--- src/rtl/uart_host_ctrl_if.sv ---
// Strobe/status bus between the UART host controller and the TPU bridge/MLP.
interface uart_host_ctrl_if;
  logic               wf_push_col0;
  logic               wf_push_col1;
  logic [7:0]         wf_data_in;
  logic               wf_reset;
  logic               init_act_valid;
  logic [15:0]        init_act_data;
  logic               start_mlp;
  logic               weights_ready;
  logic [3:0]         mlp_state;
  logic [4:0]         mlp_cycle_cnt;
  logic signed [31:0] mlp_acc0;

  modport master (
    output wf_push_col0, wf_push_col1, wf_data_in, wf_reset,
    output init_act_valid, init_act_data, start_mlp, weights_ready,
    input  mlp_state, mlp_cycle_cnt, mlp_acc0
  );

  modport slave (
    input  wf_push_col0, wf_push_col1, wf_data_in, wf_reset,
    input  init_act_valid, init_act_data, start_mlp, weights_ready,
    output mlp_state, mlp_cycle_cnt, mlp_acc0
  );
endinterface

--- src/rtl/uart_host_ctrl.sv ---
// UART 8N1 host command decoder driving MLP load/start strobes and status readback.
// Optional: define UART_HOST_ACK_EN to answer commands 0x01-0x06 with an 0xAA ack byte.
module uart_host_ctrl #(
  parameter int CLOCK_FREQ = 100_000_000,
  parameter int BAUD_RATE  = 115200
) (
  input  logic                    clk,
  input  logic                    rst,
  input  logic                    uart_rx,
  output logic                    uart_tx,
  uart_host_ctrl_if.master        mlp_bus,
  output logic [3:0]              dbg_state,
  output logic [7:0]              dbg_cmd_reg,
  output logic [2:0]              dbg_byte_count,
  output logic [1:0]              dbg_resp_byte_idx,
  output logic                    dbg_tx_valid,
  output logic                    dbg_tx_ready,
  output logic                    dbg_rx_valid,
  output logic [7:0]              dbg_rx_data,
  output logic                    dbg_weights_ready,
  output logic                    dbg_start_mlp
);
  localparam int BIT_DIV = CLOCK_FREQ / BAUD_RATE;
  localparam int CNT_W   = $clog2(BIT_DIV);
  localparam logic [CNT_W-1:0] BIT_LAST  = CNT_W'(BIT_DIV - 1);
  localparam logic [CNT_W-1:0] HALF_LAST = CNT_W'(BIT_DIV / 2 - 1);
  localparam logic [CNT_W-1:0] STOP_LAST = CNT_W'(BIT_DIV - 2);

  typedef enum logic [2:0] {RX_IDLE, RX_START, RX_DATA, RX_STOP, RX_DONE} rx_state_t;
  typedef enum logic [3:0] {S_IDLE = 4'd0, S_RECV = 4'd1, S_EXEC = 4'd2,
                            S_SEND = 4'd3, S_WAIT_TX = 4'd4} state_t;

  rx_state_t        r_rx_state;
  logic [2:0]       r_rx_sync;
  logic [CNT_W-1:0] r_rx_cnt;
  logic [2:0]       r_rx_bit;
  logic [7:0]       r_rx_shift;
  logic             r_rx_stop;
  logic             r_rx_valid;
  logic [7:0]       r_rx_data;
  logic             w_rx;
  logic             w_rx_fall;

  logic             r_tx_busy;
  logic             r_tx_ready;
  logic [CNT_W-1:0] r_tx_cnt;
  logic [3:0]       r_tx_bit;
  logic [9:0]       r_tx_shift;

  state_t           r_state;
  logic [7:0]       r_cmd;
  logic [2:0]       r_byte_count;
  logic [7:0]       r_b0;
  logic [7:0]       r_b1;
  logic [7:0]       r_resp [4];
  logic [1:0]       r_resp_last;
  logic [1:0]       r_resp_idx;
  logic             r_tx_valid;
  logic [7:0]       r_tx_data;

  assign w_rx      = r_rx_sync[1];
  assign w_rx_fall = r_rx_sync[2] & ~r_rx_sync[1];

  // RX: synchronise, then sample mid-bit; the strobe fires half a bit after the stop midpoint
  always_ff @(posedge clk) begin
    if (!rst) begin
      r_rx_sync  <= 3'b111;
      r_rx_state <= RX_IDLE;
      r_rx_cnt   <= '0;
      r_rx_bit   <= '0;
      r_rx_stop  <= 1'b0;
      r_rx_valid <= 1'b0;
      r_rx_data  <= '0;
    end else begin
      r_rx_sync  <= {r_rx_sync[1:0], uart_rx};
      r_rx_valid <= 1'b0;
      case (r_rx_state)
        RX_IDLE: begin
          r_rx_cnt <= '0;
          if (w_rx_fall) r_rx_state <= RX_START;
        end
        RX_START: begin
          if (r_rx_cnt == HALF_LAST) begin
            r_rx_cnt   <= '0;
            r_rx_bit   <= '0;
            r_rx_state <= w_rx ? RX_IDLE : RX_DATA;
          end else r_rx_cnt <= r_rx_cnt + 1'b1;
        end
        RX_DATA: begin
          if (r_rx_cnt == BIT_LAST) begin
            r_rx_cnt   <= '0;
            r_rx_shift <= {w_rx, r_rx_shift[7:1]};
            if (r_rx_bit == 3'd7) r_rx_state <= RX_STOP;
            else r_rx_bit <= r_rx_bit + 3'd1;
          end else r_rx_cnt <= r_rx_cnt + 1'b1;
        end
        RX_STOP: begin
          if (r_rx_cnt == BIT_LAST) begin
            r_rx_cnt   <= '0;
            r_rx_stop  <= w_rx;
            r_rx_state <= RX_DONE;
          end else r_rx_cnt <= r_rx_cnt + 1'b1;
        end
        RX_DONE: begin
          if (r_rx_cnt == HALF_LAST) begin
            r_rx_cnt   <= '0;
            r_rx_state <= RX_IDLE;
            if (r_rx_stop) begin
              r_rx_valid <= 1'b1;
              r_rx_data  <= r_rx_shift;
            end
          end else r_rx_cnt <= r_rx_cnt + 1'b1;
        end
        default: r_rx_state <= RX_IDLE;
      endcase
    end
  end

  // TX: ready rises in the final stop-bit clock so a queued byte follows with a 1-clock gap
  always_ff @(posedge clk) begin
    if (!rst) begin
      r_tx_busy  <= 1'b0;
      r_tx_ready <= 1'b0;
      r_tx_cnt   <= '0;
      r_tx_bit   <= '0;
      uart_tx    <= 1'b1;
    end else if (!r_tx_busy) begin
      if (r_tx_ready && r_tx_valid) begin
        r_tx_busy  <= 1'b1;
        r_tx_ready <= 1'b0;
        r_tx_cnt   <= '0;
        r_tx_bit   <= '0;
        r_tx_shift <= {1'b1, r_tx_data, 1'b0};
        uart_tx    <= 1'b0;
      end else r_tx_ready <= 1'b1;
    end else if (r_tx_cnt == ((r_tx_bit == 4'd9) ? STOP_LAST : BIT_LAST)) begin
      r_tx_cnt <= '0;
      if (r_tx_bit == 4'd9) begin
        r_tx_busy  <= 1'b0;
        r_tx_ready <= 1'b1;
      end else begin
        r_tx_bit   <= r_tx_bit + 4'd1;
        uart_tx    <= r_tx_shift[1];
        r_tx_shift <= {1'b1, r_tx_shift[9:1]};
      end
    end else r_tx_cnt <= r_tx_cnt + 1'b1;
  end

  always_ff @(posedge clk) begin
    if (!rst) begin
      r_state                <= S_IDLE;
      r_cmd                  <= '0;
      r_byte_count           <= '0;
      r_resp_last            <= '0;
      r_resp_idx             <= '0;
      r_tx_valid             <= 1'b0;
      mlp_bus.wf_push_col0   <= 1'b0;
      mlp_bus.wf_push_col1   <= 1'b0;
      mlp_bus.wf_data_in     <= '0;
      mlp_bus.wf_reset       <= 1'b0;
      mlp_bus.init_act_valid <= 1'b0;
      mlp_bus.init_act_data  <= '0;
      mlp_bus.start_mlp      <= 1'b0;
      mlp_bus.weights_ready  <= 1'b0;
    end else begin
      mlp_bus.wf_push_col0   <= 1'b0;
      mlp_bus.wf_push_col1   <= 1'b0;
      mlp_bus.wf_reset       <= 1'b0;
      mlp_bus.init_act_valid <= 1'b0;
      mlp_bus.start_mlp      <= 1'b0;
      case (r_state)
        S_IDLE: begin
          if (r_rx_valid) begin
            r_cmd        <= r_rx_data;
            r_byte_count <= '0;
            r_state      <= (r_rx_data inside {8'h01, 8'h02, 8'h03}) ? S_RECV : S_EXEC;
          end
        end
        S_RECV: begin
          if (r_rx_valid) begin
            if (r_byte_count == 3'd0) r_b0 <= r_rx_data;
            else r_b1 <= r_rx_data;
            mlp_bus.wf_data_in   <= r_rx_data;
            mlp_bus.wf_push_col0 <= (r_cmd == 8'h01);
            mlp_bus.wf_push_col1 <= (r_cmd == 8'h02);
            r_byte_count         <= r_byte_count + 3'd1;
            if (r_byte_count == 3'd1) r_state <= S_EXEC;
          end
        end
        S_EXEC: begin
          r_resp_idx <= '0;
          r_state    <= S_IDLE;
          case (r_cmd)
            8'h03: begin
              mlp_bus.init_act_valid <= 1'b1;
              mlp_bus.init_act_data  <= {r_b1, r_b0};
            end
            8'h04: mlp_bus.start_mlp <= 1'b1;
            8'h05: mlp_bus.weights_ready <= 1'b1;
            8'h06: begin
              mlp_bus.wf_reset      <= 1'b1;
              mlp_bus.weights_ready <= 1'b0;
            end
            default: ;
          endcase
          case (r_cmd)
            8'h07: begin
              r_resp[0]   <= {4'h0, mlp_bus.mlp_state};
              r_resp[1]   <= {3'b000, mlp_bus.mlp_cycle_cnt};
              r_resp_last <= 2'd1;
              r_tx_data   <= {4'h0, mlp_bus.mlp_state};
              r_tx_valid  <= 1'b1;
              r_state     <= S_SEND;
            end
            8'h08: begin
              r_resp[0]   <= mlp_bus.mlp_acc0[7:0];
              r_resp[1]   <= mlp_bus.mlp_acc0[15:8];
              r_resp[2]   <= mlp_bus.mlp_acc0[23:16];
              r_resp[3]   <= mlp_bus.mlp_acc0[31:24];
              r_resp_last <= 2'd3;
              r_tx_data   <= mlp_bus.mlp_acc0[7:0];
              r_tx_valid  <= 1'b1;
              r_state     <= S_SEND;
            end
`ifdef UART_HOST_ACK_EN
            8'h01, 8'h02, 8'h03, 8'h04, 8'h05, 8'h06: begin
              r_resp[0]   <= 8'hAA;
              r_resp_last <= 2'd0;
              r_tx_data   <= 8'hAA;
              r_tx_valid  <= 1'b1;
              r_state     <= S_SEND;
            end
`else
            8'h01, 8'h02, 8'h03, 8'h04, 8'h05, 8'h06: r_state <= S_IDLE;
`endif
            default: r_state <= S_IDLE;
          endcase
        end
        S_SEND: begin
          if (r_tx_valid && r_tx_ready) begin
            r_tx_valid <= 1'b0;
            r_state    <= S_WAIT_TX;
          end
        end
        S_WAIT_TX: begin
          if (r_tx_ready) begin
            if (r_resp_idx == r_resp_last) r_state <= S_IDLE;
            else begin
              r_resp_idx <= r_resp_idx + 2'd1;
              r_tx_data  <= r_resp[r_resp_idx + 2'd1];
              r_tx_valid <= 1'b1;
              r_state    <= S_SEND;
            end
          end
        end
        default: r_state <= S_IDLE;
      endcase
    end
  end

  assign dbg_state         = r_state;
  assign dbg_cmd_reg       = r_cmd;
  assign dbg_byte_count    = r_byte_count;
  assign dbg_resp_byte_idx = r_resp_idx;
  assign dbg_tx_valid      = r_tx_valid;
  assign dbg_tx_ready      = r_tx_ready;
  assign dbg_rx_valid      = r_rx_valid;
  assign dbg_rx_data       = r_rx_data;
  assign dbg_weights_ready = mlp_bus.weights_ready;
  assign dbg_start_mlp     = mlp_bus.start_mlp;
endmodule

--- src/flat_wrapper.sv ---
// flat-port wrapper written by rule: the top's interface ports become plain ports
module uart_host_ctrl_flat 
#(
  parameter int CLOCK_FREQ = 100_000_000,
  parameter int BAUD_RATE  = 115200
)
  (clk, rst, uart_rx, uart_tx, dbg_state, dbg_cmd_reg, dbg_byte_count, dbg_resp_byte_idx, dbg_tx_valid, dbg_tx_ready, dbg_rx_valid, dbg_rx_data, dbg_weights_ready, dbg_start_mlp, mlp_bus_wf_push_col0, mlp_bus_wf_push_col1, mlp_bus_wf_data_in, mlp_bus_wf_reset, mlp_bus_init_act_valid, mlp_bus_init_act_data, mlp_bus_start_mlp, mlp_bus_weights_ready, mlp_bus_mlp_state, mlp_bus_mlp_cycle_cnt, mlp_bus_mlp_acc0);
  uart_host_ctrl_if mlp_bus_i ();
  input  logic clk;
  input  logic rst;
  input  logic uart_rx;
  output logic uart_tx;
  output logic [3:0] dbg_state;
  output logic [7:0] dbg_cmd_reg;
  output logic [2:0] dbg_byte_count;
  output logic [1:0] dbg_resp_byte_idx;
  output logic dbg_tx_valid;
  output logic dbg_tx_ready;
  output logic dbg_rx_valid;
  output logic [7:0] dbg_rx_data;
  output logic dbg_weights_ready;
  output logic dbg_start_mlp;
  output wire logic [$bits(mlp_bus_i.wf_push_col0)-1:0] mlp_bus_wf_push_col0;
  output wire logic [$bits(mlp_bus_i.wf_push_col1)-1:0] mlp_bus_wf_push_col1;
  output wire logic [$bits(mlp_bus_i.wf_data_in)-1:0] mlp_bus_wf_data_in;
  output wire logic [$bits(mlp_bus_i.wf_reset)-1:0] mlp_bus_wf_reset;
  output wire logic [$bits(mlp_bus_i.init_act_valid)-1:0] mlp_bus_init_act_valid;
  output wire logic [$bits(mlp_bus_i.init_act_data)-1:0] mlp_bus_init_act_data;
  output wire logic [$bits(mlp_bus_i.start_mlp)-1:0] mlp_bus_start_mlp;
  output wire logic [$bits(mlp_bus_i.weights_ready)-1:0] mlp_bus_weights_ready;
  input wire logic [$bits(mlp_bus_i.mlp_state)-1:0] mlp_bus_mlp_state;
  input wire logic [$bits(mlp_bus_i.mlp_cycle_cnt)-1:0] mlp_bus_mlp_cycle_cnt;
  input wire logic [$bits(mlp_bus_i.mlp_acc0)-1:0] mlp_bus_mlp_acc0;
  assign mlp_bus_wf_push_col0 = mlp_bus_i.wf_push_col0;
  assign mlp_bus_wf_push_col1 = mlp_bus_i.wf_push_col1;
  assign mlp_bus_wf_data_in = mlp_bus_i.wf_data_in;
  assign mlp_bus_wf_reset = mlp_bus_i.wf_reset;
  assign mlp_bus_init_act_valid = mlp_bus_i.init_act_valid;
  assign mlp_bus_init_act_data = mlp_bus_i.init_act_data;
  assign mlp_bus_start_mlp = mlp_bus_i.start_mlp;
  assign mlp_bus_weights_ready = mlp_bus_i.weights_ready;
  assign mlp_bus_i.mlp_state = mlp_bus_mlp_state;
  assign mlp_bus_i.mlp_cycle_cnt = mlp_bus_mlp_cycle_cnt;
  assign mlp_bus_i.mlp_acc0 = mlp_bus_mlp_acc0;
  uart_host_ctrl #(.CLOCK_FREQ(CLOCK_FREQ), .BAUD_RATE(BAUD_RATE)) u_core (.clk(clk), .rst(rst), .uart_rx(uart_rx), .uart_tx(uart_tx), .mlp_bus(mlp_bus_i), .dbg_state(dbg_state), .dbg_cmd_reg(dbg_cmd_reg), .dbg_byte_count(dbg_byte_count), .dbg_resp_byte_idx(dbg_resp_byte_idx), .dbg_tx_valid(dbg_tx_valid), .dbg_tx_ready(dbg_tx_ready), .dbg_rx_valid(dbg_rx_valid), .dbg_rx_data(dbg_rx_data), .dbg_weights_ready(dbg_weights_ready), .dbg_start_mlp(dbg_start_mlp));
endmodule
--- config.mk ---
export PLATFORM = asap7
export DESIGN_NAME = uart_host_ctrl_flat
export DESIGN_NICKNAME = d
export VERILOG_FILES = /design/src/rtl/uart_host_ctrl_if.sv /design/src/rtl/uart_host_ctrl.sv /design/src/flat_wrapper.sv
export SDC_FILE = /design/constraint.sdc
export NUM_CORES = 1
export LEC_CHECK = 0
export BUFFER_PORTS_ARGS = -buffer_cell BUFx4_ASAP7_75t_R
export CORE_AREA = 1 1 18.3 18.5
export CORNER = TC
export DETAILED_ROUTE_END_ITERATION = 8
export DIE_AREA = 0 0 19.3 19.5
export PLACE_DENSITY = 0.69
export SLEW_MARGIN = 10
export SYNTH_ARGS = -nofsm -noshare
export SYNTH_HDL_FRONTEND = slang
export SYNTH_SLANG_ARGS = --single-unit
--- constraint.sdc ---
# times in ps, capacitances in fF
create_clock -name clk -period 330 [get_ports clk]
set_input_delay 33 -clock clk [delete_from_list [all_inputs] [get_ports clk]]
set_output_delay 33 -clock clk [all_outputs]
set_load 1 [all_outputs]
==> impl_summary.log, run 1 <==
[metrics] post-layout worst setup margin: 20.9 ps
[metrics] cell types with the highest counts after synthesis: DFFHQNx1 (167), INVx1 (122), NAND2x1 (98), OA211x2 (74), BUFx2 (52)
[metrics] worst slack at placement: 28.0 ps
[metrics] Post-Route WL: 2280 um
[metrics] number of antenna cells inserted: 0
[metrics] cell types occupying the most area after synthesis: DFFHQNx1 (41%), OA211x2 (7.3%), NAND2x1 (7.3%), INVx1 (4.5%), OA21x2 (4.1%)
[metrics] vias in the first global route: 7677
[metrics] total routed wire length on the M2 layer: 951 um
[metrics] number of levels the H-tree was split into: 4
[metrics] Top Registers: u_core.r_resp x32, u_core.mlp_bus.init_act_data x16
[metrics] kind of start point of the critical path: register
[metrics] number of iterations in the first detailed-routing pass: 4
[metrics] min Tclk post-route: 309 ps
[metrics] insertion delay of the later-clocked pin in the worst-skew pair: 87 ps
[metrics] Setup crit end kind: register
[metrics] hold wc startpoint: rst
[metrics] Combinational Power Share: 11.8%
[metrics] floorplan row count: 64
[metrics] remaining antenna violation count: 0
[metrics] final global-route overflow total: 0
[metrics] Mapped Nets: 966
[metrics] worst hold path type: input pin to register
[metrics] peak supply drop: 4010 uV
[metrics] largest reg by FF count: u_core.r_resp
[metrics] arrival time worst endpoint: 390 ps
[metrics] RSZ-0062 raised after global routing: no
[metrics] total number of vias: 8355
[metrics] routed length on M4: 199 um
[metrics] clock root buffer master: BUFx4
[metrics] sum of negative setup slack: 0 ps
[metrics] max FFs per register: 32
[metrics] area of the core region: 298 sq um
[metrics] port bufs: 103
[metrics] class of the most critical setup path: register to register
[metrics] Boundary Pins: 105
[metrics] Cells after Synth: 922
[metrics] maximum clock skew at final layout: 9.11 ps
[metrics] relative contribution of the clock network to total power: 41.1%
[metrics] startpoint of the lowest-slack register-to-register path: u_core.dbg_cmd_reg[4]
[metrics] actual slew at the worst max-slew pin: 128 ps
[metrics] TritonCTS clock tree: done
[metrics] initial core utilization: 39.6%
[metrics] internal power component: 0.941 mW
[metrics] share of the synthesized area in the top cell type: 41.4%
[metrics] GRT Overall Usage: 7.49%
[metrics] pin count of the biggest net entering global routing: 31
[metrics] reported max-cap violation count: 0
[metrics] wire length of the first global-routing pass: 3690 um
[metrics] clk sink count: 167
[metrics] timing-limited maximum frequency: 3240 MHz
[metrics] leakage dissipation: 147 nW
[metrics] Fillers: 1405
[metrics] switching pwr: 0.364 mW
[metrics] die height: 19.5 um
[metrics] gpl congestion: 0.541
[metrics] proportion of layout cells with a drive suffix above 1: 41.1%
[metrics] biggest area consumer among synthesized cells: DFFHQNx1
[metrics] vias per inst: 6.91
[metrics] post-synthesis average cell area: 0.128 sq um
[metrics] power density normalized to cell area: 9290 mW/mm^2
[metrics] 1st-iter DRT viols: 196
[metrics] HPWL reported at the end of detailed placement: 1670 um
[metrics] synthesis-to-finish area growth: 19.3%
[metrics] final net count: 1112
[metrics] maximum number of buffers from clock root to sink: 2
[metrics] Post-CTS Repair Setup Buffers: 0
[metrics] Inserted Clock Buffers: 17
[metrics] Die Span X: 19.3 um
[metrics] required time at the endpoint of the critical path: 411 ps
[metrics] fin crit share: 93.7%
[metrics] r2r setup slk: 21 ps
[metrics] WL per Instance: 1.88 um
[metrics] Setup violations, final: 0
[metrics] die area: 376 sq um
[metrics] most repeated cell in the gate-level netlist after synthesis: DFFHQNx1
[metrics] Crit. Startpoint: u_core.dbg_cmd_reg[4]
[metrics] CTS clock-pin slew for the worst setup and hold paths: 19 ps
[metrics] number of max-slew violations in the final report: 0
[metrics] number of distinct standard cells referenced by the synthesized netlist: 39
[metrics] mapped cell area: 118 sq um
[metrics] prevailing post-synth register cell: DFFHQNx1
[metrics] result of the run: finished clean
[metrics] post-synthesis sequential area ratio: 41.4%
[metrics] share of flip-flops with an asynchronous set or reset after synthesis: 0%
[metrics] post-synthesis register bit count: 167
[metrics] wire length on M3: 1070 um
[metrics] count of warnings emitted by yosys: 1
[metrics] switching portion of total power: 27.9%
[metrics] crit-path max FO: 16
[metrics] hold violation count in the final report: 0
[metrics] post_cts resized: 0
[metrics] final routed DRC violation total: 0
[metrics] Reg power frac: 47.2%
[metrics] tightest slew margin relative to the limit: 60.1%
## metrics by stage
step | hold WS, ps | cell area, sq um | total power, mW | std cells | utilization, %
after floorplan | 41.2 | 118 | 0.756 | 922 | -
after global placement | 46.6 | 130 | 0.779 | 1117 | 43.6
after detailed placement | 46.3 | 130 | 0.780 | 1117 | 43.6
after CTS | 0.279 | 140 | 1.31 | 1204 | 47.1
after global routing | 0.454 | 140 | 1.34 | 1209 | 47.2
final | 3.75 | 140 | 1.31 | 1209 | 47.2
## cells by family after synthesis
group	share of synthesized area, %
compound gates	22.1
simple gates	27.1
flops	41.4
xor+xnor	0.817
buf+inv	8.63
other cells	0.0372
## power by group through the flow
stage               combinational, mW  clock [mW]  sequential [mW]
global route                    0.161       0.560            0.615
detailed placement              0.142           0            0.638
global placement                0.141           0            0.638
floorplan                       0.121           0            0.635
CTS                             0.153       0.542            0.616
finish                          0.154       0.536            0.615
## final timing paths
check                                            to  cells after the start
worst min register to register  u_core.r_rx_sync[1]                      1
worst max-delay path            u_core.r_resp[1][5]                      5
worst min-delay path            u_core.r_rx_sync[1]                      3
worst max register to register  u_core.r_resp[1][5]                      5
## routing by layer
layer | GRT usage [%] | part of all wire, %
M7 | 0 | 0
M6 | 0 | 0
M5 | 2.03 | 2.7
M4 | 2.08 | 8.7
M3 | 14.4 | 47
M2 | 18.1 | 42
## worst max-delay path, stage by stage, from the launching register on
cell and delay [ps]:
DFFHQNx1 56, AND4x2 46, AND5x2 64, OA21x2 40, NAND2x1 41, AO32x1 50
## repair_timing
action	4_1_cts	5_1_grt
endpoints found under the hold margin	37	5
endpoints found under the setup margin	0	0
hold buffers	55	5
## layout by cell type, fill, tap and decap left out, types with 7 or more instances in the layout
cell and n:
OA31x2 8, OR4x1 13, AND3x2 7, AND3x1 41, OA211x2 74, OAI21x1 7
BUFx3 22, AOI21x1 20, AND2x2 32, OAI22x1 7, AO32x1 10, BUFx2 60
AND4x1 15, BUFx4 104, AO21x1 43, OR5x1 8, OR2x2 32, INVx1 122
BUFx10 16, NOR2x1 35, OR3x1 28, NAND2x1 98, OA21x2 47, AND5x1 7
DFFHQNx1 167
## cell type report
| class | count | area, sq um | area share (%) |
|---|---|---|---|
| multi-input cells | 569 | 58.8 | 41.9 |
| tie cells | 1 | 0.0437 | 0.0311 |
| inverters | 124 | 5.47 | 3.89 |
| well taps | 128 | 3.73 | 2.66 |
| flip-flops and latches | 167 | 48.7 | 34.7 |
| clock inverters | 14 | 2.99 | 2.13 |
| clock buffers | 18 | 3.48 | 2.48 |
| repair buffers | 188 | 17.2 | 12.3 |
Power figures use the tool's default switching activity.
==> run 2, diff against run 1 <==
- CAP_MARGIN: unset -> 20
- RECOVER_POWER: unset -> 50
- clock period: 330 -> 369 ps (I/O delays scaled with it)
==> impl_summary.log, run 2 (same netlist as run 1, synthesis figures left out) <==
[metrics] result of the run: finished clean
[metrics] endpoint of the worst register-to-register path: u_core.mlp_bus.init_act_data[9]
[metrics] total number of vias: 8240
[metrics] post-route insts no fill: 1193
[metrics] 1st-iter DRT viols: 264
[metrics] maximum clock skew at final layout: 6.61 ps
[metrics] CTS clock-pin slew for the worst setup and hold paths: 19 ps
[metrics] actual slew at the worst max-slew pin: 140 ps
[metrics] Setup violations, final: 0
[metrics] required time at the endpoint of the critical path: 449 ps
[metrics] synthesis-to-finish area growth: 18.6%
[metrics] hold violation count in the final report: 0
[metrics] Boundary Pins: 105
[metrics] depth of the worst hold-timing path: 4
[metrics] endpoint with the worst hold slack: u_core.r_resp[2][3]
[metrics] peak supply drop: 2950 uV
[metrics] final routed DRC violation total: 0
[metrics] sum of negative setup slack: 0 ps
[metrics] startpoint of the lowest-slack register-to-register path: u_core.dbg_state[1]
[metrics] TritonCTS clock tree: done
[metrics] tightest slew margin relative to the limit: 56.2%
[metrics] most frequent cells in the layout: DFFHQNx1 (167), INVx1 (124), BUFx4 (104)
[metrics] HPWL reported at the end of detailed placement: 1640 um
[metrics] RSZ-0062 raised after global routing: no
[metrics] vias per inst: 6.91
[metrics] number of iterations in the first detailed-routing pass: 4
[metrics] most common cell after layout, fill and taps aside: DFFHQNx1
[metrics] family with the most delay on the worst path: simple AND/OR/NAND/NOR gates
[metrics] post_cts resized: 0
[metrics] final global-route overflow total: 0
[metrics] min Tclk post-route: 327 ps
[metrics] Post-Route WL: 2260 um
[metrics] power density normalized to cell area: 8610 mW/mm^2
[metrics] Die Span X: 19.3 um
[metrics] wire length of the first global-routing pass: 3670 um
[metrics] reported max-cap violation count: 0
[metrics] die area: 376 sq um
[metrics] arrival time worst endpoint: 407 ps
[metrics] WL per Instance: 1.90 um
[metrics] worst hold path type: input pin to register
[metrics] max FFs per register: 32
[metrics] kind of start point of the critical path: register
[metrics] worst reg2reg path depth: 6
[metrics] clock root buffer master: BUFx4
[metrics] cell-by-cell listing of the critical path: INVx1 > AND2x2 > AND5x1 > BUFx6f > NAND2x1 > OA211x2
[metrics] die height: 19.5 um
[metrics] class of the most critical setup path: register to register
[metrics] number of antenna cells inserted: 0
[metrics] GRT Overall Usage: 7.43%
[metrics] fin crit share: 88.6%
[metrics] count of buffering cells on the critical path with inverters included: 2
[metrics] r2r setup slk: 42 ps
[metrics] total instance count after detailed placement: 1107
[metrics] Setup crit end kind: register
[metrics] largest reg by FF count: u_core.r_resp
[metrics] slowest stage cell on the critical path: AND5x1
[metrics] proportion of layout cells with a drive suffix above 1: 39.8%
[metrics] Top Registers: u_core.r_resp x32, u_core.mlp_bus.init_act_data x16
[metrics] insertion delay of the later-clocked pin in the worst-skew pair: 86 ps
[metrics] Inserted Clock Buffers: 17
[metrics] port bufs: 103
[metrics] timing-limited maximum frequency: 3060 MHz
[metrics] Fillers: 1415
[metrics] clk sink count: 167
[metrics] floorplan row count: 64
[metrics] remaining antenna violation count: 0
[metrics] pin count of the biggest net entering global routing: 39
[metrics] worst stage delay on the critical path: 79 ps
[metrics] maximum number of buffers from clock root to sink: 2
[metrics] final net count: 1096
[metrics] total routed wire length on the M2 layer: 937 um
[metrics] wire length on M3: 1080 um
[metrics] routed length on M4: 173 um
[metrics] vias in the first global route: 7629
[metrics] gpl congestion: 0.537
[metrics] hold wc startpoint: mlp_bus_mlp_acc0[19]
[metrics] area of the core region: 298 sq um
[metrics] crit-path max FO: 18
[metrics] number of levels the H-tree was split into: 4
[metrics] number of max-slew violations in the final report: 0
[metrics] initial core utilization: 39.6%
[metrics] leakage dissipation: 144 nW
run 2: changes by cell type in the layout (fill, tap and decap cells not counted), sizes merged:
cell     change
BUF         -14
CKINVDC      +1
INV          -3
run 2: per-stage QoR:
stage               utilization [%]  power, mW  cell area, sq um  worst slack [ps]  hold slack [ps]
floorplan                         -      0.676               118              92.2             45.1
global placement               43.2      0.694               129              69.4             46.7
detailed placement             43.2      0.694               129              66.6             46.5
CTS                            47.0       1.21               140              54.1             4.77
global route                   46.9       1.23               140              29.1             2.57
finish                         46.9       1.20               140              42.0             7.32
run 2: timing repair:
action                                 CTS  global route
setup buffers                            0             0
endpoints found under the hold margin   34             0
hold buffers                            54             0
setup endpoints to repair                0             0
run 2: routing by layer:
metal	GRT usage (%)	part of all wire [%]	vias up
M7	0	0	-
M6	0	0	0
M5	2.10	2.9	0
M4	2.11	7.7	74
M3	14.6	48	344
M2	17.5	41	4431
M1	-	-	3391
run 2: where the power goes:
part	leakage (nW)	total [mW]	switching, mW	internal [mW]
Combinational	99.4	0.128	0.0603	0.0679
Clock	8.53	0.518	0.251	0.267
Sequential	36.3	0.555	0.0117	0.544
Total	144	1.20	0.323	0.878
run 2: cell type report:
type                       count  area, sq um  area share, %
clock buffer                  20         4.21           3.02
clock inverter                12         3.03           2.17
inverter                     124         5.42           3.89
multi-input combinational    569         58.6           42.0
sequential                   167         48.7           34.9
tap                          128         3.73           2.67
tie                            1       0.0437         0.0313
timing repair buffer         172         15.8           11.3
run 2: tightest hold or removal path, delay by kind of cell:
| kind | cells | cell delay, ps |
|---|---|---|
| simple gates | 1 | 15 |
| buf+inv | 2 | 39 |
| compound gates | 1 | 17 |
run 2: worst max path at each step:
stage                     depth (start not counted)                                to                   startpoint
final                                             6   u_core.mlp_bus.init_act_data[9]          u_core.dbg_state[1]
after global routing                              6  u_core.mlp_bus.init_act_data[13]          u_core.dbg_state[1]
after CTS                                         3              dbg_resp_byte_idx[0]  u_core.dbg_resp_byte_idx[0]
after detailed placement                          5               u_core.r_resp[0][5]        u_core.dbg_cmd_reg[6]
after global placement                            5               u_core.r_resp[0][5]        u_core.dbg_cmd_reg[6]
after floorplan                                   6                u_core.r_rx_cnt[0]           u_core.r_rx_cnt[0]
==> run 3, diff against run 2 <==
- CELL_PAD_IN_SITES_DETAIL_PLACEMENT: unset -> 1
- CELL_PAD_IN_SITES_GLOBAL_PLACEMENT: unset -> 1
- PLACE_DENSITY: 0.69 -> 0.83
- clock period: 369 -> 285 ps (I/O delays scaled with it)
==> impl_summary.log, run 3 (same netlist as run 1, synthesis figures left out) <==
[metrics] hold violation count in the final report: 0
[metrics] gpl congestion: 0.577
[metrics] max FFs per register: 32
[metrics] WL per Instance: 2.14 um
[metrics] Inserted Clock Buffers: 17
[metrics] instance area at placement: 132 sq um
[metrics] Top Registers: u_core.r_resp x32, u_core.mlp_bus.init_act_data x16
[metrics] routed length on M4: 176 um
[metrics] maximum clock skew at final layout: 6.84 ps
[metrics] number of antenna cells inserted: 0
[metrics] CTS clock-pin slew for the worst setup and hold paths: 18 ps
[metrics] synthesis-to-finish area growth: 22.9%
[metrics] initial core utilization: 39.6%
[metrics] post-layout worst setup margin: -0.806 ps
[metrics] clock root buffer master: BUFx4
[metrics] wire length on M3: 1380 um
[metrics] class of the most critical setup path: register to register
[metrics] area of the core region: 298 sq um
[metrics] result of the run: finished, violations left
[metrics] worst stage delay on the critical path: 56 ps
[metrics] min Tclk post-route: 286 ps
[metrics] final global-route overflow total: 0
[metrics] tightest slew margin relative to the limit: 69.9%
[metrics] proportion of layout cells with a drive suffix above 1: 43.4%
[metrics] insertion delay of the later-clocked pin in the worst-skew pair: 87 ps
[metrics] Setup crit end kind: register
[metrics] number of iterations in the first detailed-routing pass: 4
[metrics] Reg power frac: 44.6%
[metrics] total routed wire length on the M2 layer: 1040 um
[metrics] peak supply drop: 4560 uV
[metrics] total number of vias: 8823
[metrics] leakage dissipation: 156 nW
[metrics] maximum number of buffers from clock root to sink: 2
[metrics] power density normalized to cell area: 11100 mW/mm^2
[metrics] timing-limited maximum frequency: 3500 MHz
[metrics] final routed DRC violation total: 0
[metrics] vias per inst: 7.06
[metrics] count of buffering cells on the critical path with inverters included: 1
[metrics] relative contribution of the clock network to total power: 43.5%
[metrics] Setup violations, final: 1
[metrics] die area: 376 sq um
[metrics] crit-path max FO: 24
[metrics] die height: 19.5 um
[metrics] switching portion of total power: 25.3%
[metrics] floorplan row count: 64
[metrics] TritonCTS clock tree: done
[metrics] HPWL reported at the end of detailed placement: 1820 um
[metrics] GRT Overall Usage: 8.46%
[metrics] worst hold path type: input pin to register
[metrics] slowest stage cell on the critical path: DFFHQNx1
[metrics] overall power: 1.60 mW
[metrics] largest reg by FF count: u_core.r_resp
[metrics] failing checks: negative setup slack
[metrics] cell-by-cell listing of the critical path: AND4x2 > AND5x2 > BUFx6f > AND2x6 > NOR2x1 > AO21x1
[metrics] wire length of the first global-routing pass: 4140 um
[metrics] switching pwr: 0.405 mW
[metrics] internal power component: 1.19 mW
[metrics] pin count of the biggest net entering global routing: 38
[metrics] kind of start point of the critical path: register
[metrics] reported max-cap violation count: 0
[metrics] remaining antenna violation count: 0
[metrics] required time at the endpoint of the critical path: 365 ps
[metrics] Post-Route WL: 2670 um
[metrics] Hold Worst Slack: 3.51 ps
[metrics] Combinational Power Share: 12.0%
[metrics] final design instance area without fill: 145 sq um
[metrics] Boundary Pins: 105
[metrics] Fillers: 1934
[metrics] 1st-iter DRT viols: 271
[metrics] vias in the first global route: 8392
[metrics] fin crit share: 100%
[metrics] final net count: 1152
[metrics] number of levels the H-tree was split into: 4
[metrics] clk sink count: 167
[metrics] arrival time worst endpoint: 366 ps
[metrics] number of max-slew violations in the final report: 0
[metrics] actual slew at the worst max-slew pin: 96.5 ps
[metrics] Die Span X: 19.3 um
[metrics] port bufs: 103
[metrics] most frequent cells in the layout: DFFHQNx1 (167), INVx1 (121), BUFx4 (104)
[metrics] most common cell after layout, fill and taps aside: DFFHQNx1
[metrics] family with the most delay on the worst path: simple AND/OR/NAND/NOR gates
run 3: tightest hold or removal path, delay by kind of cell:
kind	cells	cell delay, ps
AOI/OAI and AO/OA	2	39
buffers and inverters	1	22
and+or+nand+nor	1	15
run 3: power by group through the flow:
stage / registers, mW / logic [mW] / clock network (mW)
finish: 0.713 / 0.191 / 0.696
global route: 0.712 / 0.198 / 0.720
CTS: 0.714 / 0.187 / 0.700
detailed placement: 0.738 / 0.171 / 0
global placement: 0.738 / 0.169 / 0
floorplan: 0.735 / 0.140 / 0
run 3: repair_timing:
item	CTS	global route
endpoints found under the hold margin	35	7
pin swaps	1	3
hold buffers	58	7
setup buffers	0	4
cloned	1	1
setup endpoints to repair	9	37
resized for setup	2	4
run 3: path summary, 6_finish.rpt:
kind / startpoint / to / slack [ps] / cells after the start
worst max-delay path: u_core.dbg_cmd_reg[4] / u_core.r_resp[3][7] / -0.8 / 6
worst min-delay path: mlp_bus_mlp_acc0[11] / u_core.r_resp[1][3] / 4 / 4
worst max register to register: u_core.dbg_cmd_reg[4] / u_core.r_resp[3][7] / -0.8 / 6
worst min register to register: u_core.r_rx_sync[0] / u_core.r_rx_sync[1] / 46 / 1
run 3: metal layers:
metal	share of wire (%)	GRT usage (%)	vias up
M7	0	0	-
M6	0	0	0
M5	2.8	2.31	0
M4	6.6	2.09	68
M3	52	17.7	394
M2	39	19.0	4854
M1	-	-	3507
run 3: through the flow:
step                setup slack (ps)  std cells  utilization, %  setup TNS (ps)
floorplan                       8.17        922               -               0
global placement               -1.13       1146            44.5           -6.90
detailed placement             -5.26       1146            44.5           -29.6
CTS                             1.07       1237            48.3               0
global route                   -3.74       1249            48.6           -8.39
finish                        -0.806       1249            48.6          -0.806
run 3: final cells by class:
type                            instances  area [sq um]  share of cell area, %
Timing Repair Buffer                  226          20.7                   14.3
Sequential cell                       167          48.7                   33.6
Tie cell                                1        0.0437                 0.0302
Clock inverter                         10          1.94                   1.34
Tap cell                              128          3.73                   2.58
Multi-Input combinational cell        571          59.2                   40.9
Clock buffer                           22          4.96                   3.42
Inverter                              124          5.48                   3.79
